===== src/rtl/bsg_tx_core.sv =====
// Baseband TX core: bus register file, binary->Gray encoder and PAM-4 modulator with interrupt.
// Optional feature macro: BSG_GRAY_EN (defined = Gray encoder in the data path, undefined = raw binary).
module bsg_tx_core #(
  parameter int unsigned SYM_CYCLES = 4,
  parameter logic [7:0]  IDLE_LEVEL = 8'h80
) (
  input  logic       clk,
  input  logic       rst_n,
  input  logic       valid,
  input  logic       escrita,
  input  logic [1:0] endereco,
  input  logic [7:0] data_in,
  output logic [7:0] data_out,
  output logic       ready,
  output logic [7:0] OUT,
  output logic       BSG_INT
);

  localparam int unsigned DW    = 8;
  localparam int unsigned AW    = 2;
  localparam int unsigned CYC_W = (SYM_CYCLES > 1) ? $clog2(SYM_CYCLES) : 1;
  localparam logic [CYC_W-1:0] CYC_LAST = CYC_W'(SYM_CYCLES - 1);

  localparam logic [AW-1:0] ADDR_CTRL  = 2'd0;
  localparam logic [AW-1:0] ADDR_DATA0 = 2'd1;
  localparam logic [AW-1:0] ADDR_DATA1 = 2'd2;

  typedef enum logic [1:0] {
    S_IDLE  = 2'd0,
    S_BYTE0 = 2'd1,
    S_BYTE1 = 2'd2
  } state_t;

  state_t           state_q, state_n;
  logic             txen_q, intmsk_q, intflag_q;
  logic [DW-1:0]    data0_q, data1_q;
  logic [DW-1:0]    snap0_q, snap1_q;
  logic [CYC_W-1:0] cyc_q, cyc_n;
  logic [1:0]       dib_q, dib_n;
  logic [DW-1:0]    out_n;
  logic             snap_load;
  logic             tx_done;

  logic             xfer_c, wr_c, rd_c, ctrl_wr_c, busy_c, sym_last_c;
  logic [DW-1:0]    rdata_c, cur_byte_c;

  function automatic logic [DW-1:0] encode(input logic [DW-1:0] b);
`ifdef BSG_GRAY_EN
    return b ^ (b >> 1);
`else
    return b;
`endif
  endfunction

  // Dibit idx (0 = MSB pair) replicated four times gives 00/55/AA/FF.
  function automatic logic [DW-1:0] pam4_level(input logic [DW-1:0] b, input logic [1:0] idx);
    logic [1:0] d;
    case (idx)
      2'd0:    d = b[7:6];
      2'd1:    d = b[5:4];
      2'd2:    d = b[3:2];
      default: d = b[1:0];
    endcase
    return {4{d}};
  endfunction

  assign xfer_c     = valid & ~ready;
  assign wr_c       = xfer_c & escrita;
  assign rd_c       = xfer_c & ~escrita;
  assign ctrl_wr_c  = wr_c & (endereco == ADDR_CTRL);
  assign busy_c     = (state_q != S_IDLE);
  assign sym_last_c = (cyc_q == CYC_LAST) && (dib_q == 2'd3);
  assign cur_byte_c = (state_q == S_BYTE1) ? snap1_q : snap0_q;
  assign BSG_INT    = intflag_q & intmsk_q;

  always_comb begin
    rdata_c = '0;
    case (endereco)
      ADDR_CTRL:  rdata_c = {4'd0, busy_c, intflag_q, intmsk_q, txen_q};
      ADDR_DATA0: rdata_c = data0_q;
      ADDR_DATA1: rdata_c = data1_q;
      default:    rdata_c = '0;
    endcase
  end

  // Bus handshake: one-cycle ready pulse, read data only while ready is high.
  always_ff @(posedge clk or negedge rst_n) begin
    if (!rst_n) begin
      ready    <= 1'b0;
      data_out <= '0;
    end else begin
      ready    <= xfer_c;
      data_out <= rd_c ? rdata_c : 8'h00;
    end
  end

  // Register file; completion clears TXENABLE and sets INTFLAG over any same-edge write.
  always_ff @(posedge clk or negedge rst_n) begin
    if (!rst_n) begin
      txen_q    <= 1'b0;
      intmsk_q  <= 1'b0;
      intflag_q <= 1'b0;
      data0_q   <= '0;
      data1_q   <= '0;
    end else begin
      if (tx_done) begin
        txen_q <= 1'b0;
      end else if (ctrl_wr_c) begin
        txen_q <= busy_c ? (txen_q & data_in[0]) : data_in[0];
      end
      if (ctrl_wr_c) begin
        intmsk_q <= data_in[1];
      end
      intflag_q <= tx_done | (intflag_q & ~(ctrl_wr_c & data_in[2]));
      if (wr_c && (endereco == ADDR_DATA0)) begin
        data0_q <= data_in;
      end
      if (wr_c && (endereco == ADDR_DATA1)) begin
        data1_q <= data_in;
      end
    end
  end

  // Modulator state register and datapath flops.
  always_ff @(posedge clk or negedge rst_n) begin
    if (!rst_n) begin
      state_q <= S_IDLE;
      OUT     <= IDLE_LEVEL;
      cyc_q   <= '0;
      dib_q   <= '0;
      snap0_q <= '0;
      snap1_q <= '0;
    end else begin
      state_q <= state_n;
      OUT     <= out_n;
      cyc_q   <= cyc_n;
      dib_q   <= dib_n;
      if (snap_load) begin
        snap0_q <= data0_q;
        snap1_q <= data1_q;
      end
    end
  end

  // Next state: clearing TXENABLE aborts from either byte state.
  always_comb begin
    state_n = state_q;
    case (state_q)
      S_IDLE: begin
        if (txen_q) state_n = S_BYTE0;
      end
      S_BYTE0: begin
        if (!txen_q)         state_n = S_IDLE;
        else if (sym_last_c) state_n = S_BYTE1;
      end
      S_BYTE1: begin
        if (!txen_q)         state_n = S_IDLE;
        else if (sym_last_c) state_n = S_IDLE;
      end
      default: state_n = S_IDLE;
    endcase
  end

  // Outputs: next OUT sample, symbol/dibit counters, snapshot and completion strobes.
  always_comb begin
    out_n     = OUT;
    cyc_n     = cyc_q;
    dib_n     = dib_q;
    snap_load = 1'b0;
    tx_done   = 1'b0;
    case (state_q)
      S_IDLE: begin
        out_n = IDLE_LEVEL;
        cyc_n = '0;
        dib_n = '0;
        if (txen_q) begin
          snap_load = 1'b1;
          out_n     = pam4_level(encode(data0_q), 2'd0);
        end
      end
      default: begin
        if (!txen_q) begin
          out_n = IDLE_LEVEL;
          cyc_n = '0;
          dib_n = '0;
        end else if (cyc_q == CYC_LAST) begin
          cyc_n = '0;
          dib_n = 2'(dib_q + 2'd1);
          if (dib_q == 2'd3) begin
            if (state_q == S_BYTE0) begin
              out_n = pam4_level(encode(snap1_q), 2'd0);
            end else begin
              out_n   = IDLE_LEVEL;
              tx_done = 1'b1;
            end
          end else begin
            out_n = pam4_level(encode(cur_byte_c), 2'(dib_q + 2'd1));
          end
        end else begin
          cyc_n = CYC_W'(cyc_q + 1'b1);
        end
      end
    endcase
  end

endmodule


===== config.mk =====
export PLATFORM = asap7
export DESIGN_NAME = bsg_tx_core
export DESIGN_NICKNAME = d
export VERILOG_FILES = /design/src/rtl/bsg_tx_core.sv
export SDC_FILE = /design/constraint.sdc
export NUM_CORES = 1
export LEC_CHECK = 0
export BUFFER_PORTS_ARGS = -buffer_cell BUFx4_ASAP7_75t_R
export CORE_UTILIZATION = 50
export CORNER = TC
export CTS_CLUSTER_SIZE = 8
export DETAILED_ROUTE_END_ITERATION = 7
export GPL_TIMING_DRIVEN = 0
export PLACE_DENSITY = 0.71
export SETUP_SLACK_MARGIN = 2.0
export SYNTH_ARGS = -nofsm -noshare
export SYNTH_HDL_FRONTEND = slang
export SYNTH_SLANG_ARGS = --single-unit

===== constraint.sdc =====
# times in ps, capacitances in fF
create_clock -name clk -period 280 [get_ports clk]
set_input_delay 14 -clock clk [delete_from_list [all_inputs] [get_ports clk]]
set_output_delay 14 -clock clk [all_outputs]
set_load 1 [all_outputs]

==> results.py, run 1 <==
metrics = {
    "detailed_routing": {
        "wl_um": 697,
        "detail-route-antenna-nets": 0,
        "drc": 0,
        "route.m4.wl_um": 61,
        "vias_per_cell": 6.160,
        "first_iter_violations": 48,
        "vias": 2581,
        "wl_m3_um": 368,
        "first_pass_iters": 3,
        "drt-m2-wl_um": 249,
        "wl_per_cell_um": 1.663,
    },
    "cts": {
        "cts_buffers": 5,
        "clock_path_buffers": 2,
        "clockRootBuffer": "BUFx2",
        "worstSkewPairLatency_ps": 57,
        "h-tree-depth": 2,
        "cts_tree": "built",
        "path_clk_slew_ps": 44,
        "cts_resized": 0,
        "cts_setup_buffers": 0,
        "cts.sink_count": 51,
    },
    "floorplan": {
        "io_pins": 32,
        "fp-row-count": 31,
        "die_h_um": 10.67,
        "dieArea_um2": 113.7,
        "die_w_um": 10.67,
        "start_util_pct": 52.24,
        "core_area_um2": 71.86,
    },
    "logic_synthesis": {
        "yosysSeqAreaShare_pct": 51.50,
        "syn_inst": 244,
        "ys_async_sr_fraction_pct": 100.0,
        "yosysTopAreaCellShare_pct": 51.50,
        "ys_ff_latch": 51,
        "yosys_most_used_dff": "DFFASRHQNx1",
        "syn_avg_cell_area_um2": 0.1539,
        "netlist-cell-type-count": 35,
        "netlist.top_cell.by_area": "DFFASRHQNx1",
        "yosys_warnings": 1,
        "yosys-top-cells-area": "DFFASRHQNx1 51%, AND2x2 6.5%, AO21x1 5.1%",
        "synthesis.area_um2": 37.54,
    },
    "pwr": {
        "ir_drop_v": 0.004895,
        "power.leakage_uw": 0.03310,
        "power_density_nw_per_um2": 15690,
    },
    "sta": {
        "tightestPinTransition_ps": 214.0,
        "grt_setup_unrepaired": "no",
        "clock.fmax_mhz": 3848,
        "setup_slack_ps": 20.15,
        "maxSlewViolCount": 0,
        "post-route-period-util_pct": 92.80,
        "tns_ps": 0,
        "hold_violations": 0,
        "setup_viol_count_final": 0,
        "fin_skew_ps": 5.543,
        "slew-limit-headroom_pct": 33.12,
        "min_period_ps": 259.9,
    },
    "layout": {
        "nets": 370,
        "diodes": 0,
        "final_cell_mix": "51 x DFFASRHQNx1, 51 x TIEHIx1, 40 x BUFx2",
        "fin_cells": 419,
        "drive_gt1_share_pct": 36.97,
        "areaGrowthSynthToFinish_pct": 25.47,
    },
    "grt": {
        "grt_pass1_vias": 2478,
        "grt_pass1_wl_um": 1125,
        "grt_overflow": 0,
        "grt_max_degree": 51,
        "grt.total_usage_pct": 7.877,
    },
    "run_status": {
        "run_status": "finished, final reports clean",
    },
    "placement": {
        "port_buffers": 29,
        "gp_congestion": 0.5248,
        "place_inst": 385,
        "pre_cts_slack_ps": 24.16,
        "hpwlAfterDp_um": 503.5,
    },
    "critical_path": {
        "critPathLaunchType": "register",
        "crit_fanout": 10,
        "critPathRequiredTime_ps": 318,
        "end_kind": "register",
        "arrival_ps": 298,
        "setup.worst_path.class": "reg2reg",
    },
    "job": {
        "maxCapViolations": 0,
    },
    "worst_hold_path": {
        "hold_path.class": "in2reg",
    },
}
## stage by stage
| step | hold slack [ps] | cell area [µm²] | power (µW) | util [%] |
|---|---|---|---|---|
| after floorplan | -12.67 | 39.73 | 569.9 | - |
| after global placement | 42.63 | 44.50 | 630.8 | 61.92 |
| after detailed placement | 43.50 | 44.50 | 636.1 | 61.92 |
| after CTS | 0.5234 | 47.11 | 741.7 | 65.55 |
| after global routing | 1.400 | 47.11 | 764.9 | 65.55 |
| final | 3.782 | 47.11 | 739.2 | 65.55 |
## final cells by class
| type | instances | area [µm²] |
|---|---|---|
| Tap cell | 62 | 1.808 |
| Buffer | 18 | 1.881 |
| Tie cell | 51 | 2.231 |
| Timing Repair Buffer | 55 | 4.855 |
| Fill cell | 387 | 24.76 |
| Inverter | 26 | 1.239 |
| Sequential cell | 51 | 19.33 |
| Multi-Input combinational cell | 148 | 15.05 |
| Clock buffer | 8 | 0.7144 |
## sequential cells by signal, indices dropped and copies added (netlist names), 2 cells and up
signal / count
snap1_q: 8
data1_q: 8
data0_q: 8
data_out: 8
dib_q: 2
OUT: 3
snap0_q: 6
state_q: 2
cyc_q: 2
## final timing paths
path,from,endpoint,slack (ps),cells past startpoint
max,state_q[0],snap0_q[3],20,6
min,endereco[0],data_out[3],4,4
max reg2reg,state_q[0],snap0_q[3],20,6
min reg2reg,snap1_q[4],snap1_q[4],55,1
max in group asynchronous,rst_n,snap0_q[5],171,5
min in group asynchronous,rst_n,OUT[7],9,5
## where the power goes
part           internal, µW  switching, µW  leakage [µW]
clock network          40.2           64.8      0.000784
registers               271           57.1       0.00868
logic                   165            142        0.0236
total                   476            263        0.0331
## synthesized netlist by cell type (3+ instances only)
master	number
AND4x1	3
OR3x1	5
NAND2x1	9
NOR2x1	22
DFFASRHQNx1	51
INVx1	23
BUFx6f	3
BUFx3	5
AND2x2	28
AND3x1	6
AOI21x1	16
OA21x2	10
BUFx2	7
OAI22x1	8
AO21x1	22
## layer usage
| metal | up-vias | share of wire (%) | track usage, % |
|---|---|---|---|
| M5 | 0 | 2.4 | 1.950 |
| M3 | 139 | 53 | 17.52 |
| M6 | 0 | 0 | 0 |
| M2 | 1445 | 36 | 16.50 |
| M4 | 22 | 8.8 | 2.236 |
| M7 | - | 0 | 0 |
| M1 | 975 | - | - |
## cell families after synthesis
group | share of synthesized area (%)
compound gates | 20.12
xor+xnor | 0.4272
buf+inv | 8.311
flops | 51.50
other cells | 0.1165
simple gates | 19.53
## critical path, cell delays in order (launching register included)
cell and delay, ps:
DFFASRHQNx1 76, BUFx6f 30, NAND2x2 24, NOR2x1 33
BUFx3 38, AND2x2 25, AOI21x1 12
## what timing repair did
action,CTS,global route
hold endpoints to repair,75,0
hold buffers,26,0
setup endpoints to repair,0,0
Note: power is estimated with default switching activity, not from simulation.
==> run 2: changes to the inputs <==
--- a/config.mk
+++ b/config.mk
@@ -6,12 +6,11 @@
 export NUM_CORES = 1
 export LEC_CHECK = 0
 export BUFFER_PORTS_ARGS = -buffer_cell BUFx4_ASAP7_75t_R
-export CORE_UTILIZATION = 50
+export CORE_UTILIZATION = 43
 export CORNER = TC
 export CTS_CLUSTER_SIZE = 8
 export DETAILED_ROUTE_END_ITERATION = 7
 export GPL_TIMING_DRIVEN = 0
-export PLACE_DENSITY = 0.71
 export SETUP_SLACK_MARGIN = 2.0
 export SYNTH_ARGS = -nofsm -noshare
 export SYNTH_HDL_FRONTEND = slang
==> constraint.sdc (replaced) <==
# times in ps, capacitances in fF
create_clock -name clk -period 290 [get_ports clk]
set_input_delay 14.5 -clock clk [delete_from_list [all_inputs] [get_ports clk]]
set_output_delay 14.5 -clock clk [all_outputs]
set_load 1 [all_outputs]
==> results.py, run 2 (synthesized netlist as in run 1, its figures left out) <==
metrics = {
    "pwr": {
        "p_total_uw": 696.5,
        "ir_drop_v": 0.004010,
        "power.leakage_uw": 0.03281,
        "power_density_nw_per_um2": 14790,
    },
    "grt": {
        "grt.total_usage_pct": 7.088,
        "grt_pass1_vias": 2361,
        "grt_pass1_wl_um": 1126,
        "grt_max_degree": 51,
        "grt_overflow": 0,
    },
    "sta": {
        "grt_setup_unrepaired": "no",
        "tightestPinTransition_ps": 221.3,
        "tns_ps": 0,
        "clock.fmax_mhz": 3872,
        "min_period_ps": 258.2,
        "setup_slack_ps": 31.76,
        "fin_skew_ps": 5.917,
        "maxSlewViolCount": 0,
        "slew-limit-headroom_pct": 30.83,
        "setup_viol_count_final": 0,
        "post-route-period-util_pct": 89.05,
        "hold_violations": 0,
    },
    "layout": {
        "diodes": 0,
        "areaGrowthSynthToFinish_pct": 25.40,
        "design_area_um2": 47.08,
        "nets": 370,
        "final_cell_mix": "51 x DFFASRHQNx1, 51 x TIEHIx1, 39 x BUFx2",
        "drive_gt1_share_pct": 36.80,
    },
    "floorplan": {
        "dieArea_um2": 128.7,
        "die_h_um": 11.34,
        "core_area_um2": 85.26,
        "start_util_pct": 44.03,
        "io_pins": 32,
        "fp-row-count": 34,
        "die_w_um": 11.34,
    },
    "detailed_routing": {
        "wl_um": 697,
        "wl_per_cell_um": 1.644,
        "drc": 0,
        "first_pass_iters": 3,
        "detail-route-antenna-nets": 0,
        "first_iter_violations": 108,
        "vias_per_cell": 6.050,
        "vias": 2565,
    },
    "job": {
        "maxCapViolations": 0,
    },
    "critical_path": {
        "critPathBufInv": 2,
        "slowest_delay_ps": 76,
        "arrival_ps": 298,
        "critPathRequiredTime_ps": 329,
        "slowest_stage": "DFFASRHQNx1",
        "end_kind": "register",
        "crit_chain": "BUFx6f -> NAND2x2 -> NOR2x1 -> BUFx3 -> AND2x2 -> AOI21x1",
        "crit_fanout": 10,
        "crit_family": "simple AND/OR/NAND/NOR gates",
        "setup.worst_path.class": "reg2reg",
        "critPathLaunchType": "register",
    },
    "placement": {
        "port_buffers": 29,
        "postPlaceCellArea_um2": 44.67,
        "gp_congestion": 0.5338,
        "hpwlAfterDp_um": 506.7,
        "pre_cts_slack_ps": 33.99,
    },
    "cts": {
        "h-tree-depth": 2,
        "cts_setup_buffers": 0,
        "cts_tree": "built",
        "worstSkewPairLatency_ps": 56,
        "cts_buffers": 5,
        "cts_resized": 0,
        "clockRootBuffer": "BUFx2",
        "clock_path_buffers": 2,
        "path_clk_slew_ps": 44,
        "cts.sink_count": 51,
    },
    "worst_hold_path": {
        "hold_path.class": "in2reg",
    },
    "run_status": {
        "run_status": "finished, final reports clean",
    },
}
[run 2: cell count changes in the layout (fill, tap and decap cells not counted), sizes merged]
cell,before,now
INV,26,27
BUF,81,79
[run 2: layer usage]
metal	track usage, %	up-vias	wire [µm]
M2	16.60	1458	272
M3	14.44	115	352
M4	1.960	18	57
M6	0	0	0
M7	0	-	0
M1	-	974	-
M5	1.632	0	14
[run 2: layout make-up]
cell class	count	area [µm²]
clock buffer	6	0.4374
multi-input combinational	148	15.05
timing repair buffer	55	4.855
fill	474	38.19
clock inverter	1	0.07290
buffer	18	1.881
inverter	26	1.239
sequential	51	19.33
tap	68	1.983
tie	51	2.231
[run 2: tightest hold or removal path, delay by kind of cell]
| family | cells | cell delay (ps) |
|---|---|---|
| AO/OA/AOI/OAI | 2 | 30 |
| buffers and inverters | 1 | 17 |
| AND/OR/NAND/NOR | 1 | 19 |
[run 2: worst paths after layout]
path	start	end	slack, ps	cells after the start
setup / recovery	state_q[0]	snap1_q[6]	32	6
hold / removal	endereco[0]	data_out[3]	2	4
setup reg to reg	state_q[0]	snap1_q[6]	32	6
hold reg to reg	snap0_q[4]	snap0_q[4]	55	1
max in group asynchronous	rst_n	data1_q[6]	179	5
min in group asynchronous	rst_n	OUT[7]	8	5
[run 2: per-stage QoR]
stage / hold slack, ps / std cells / utilization [%]
CTS: 1.234 / 424 / 55.22
detailed placement: 43.67 / 391 / 52.39
finish: 2.465 / 424 / 55.22
floorplan: -12.17 / 294 / -
global placement: 43.69 / 391 / 52.39
global route: 1.291 / 424 / 55.22
[run 2: repair_timing]
item	4_1_cts	5_1_grt
hold buffers	26	0
hold endpoints to repair	75	0
setup endpoints to repair	0	0
[run 2: power by group]
| group | internal (µW) | total [µW] | leakage (µW) | switching (µW) |
|---|---|---|---|---|
| Clock | 22.6 | 86.1 | 0.000486 | 63.5 |
| Combinational | 159 | 295 | 0.0236 | 135 |
| Sequential | 261 | 316 | 0.00868 | 54.3 |
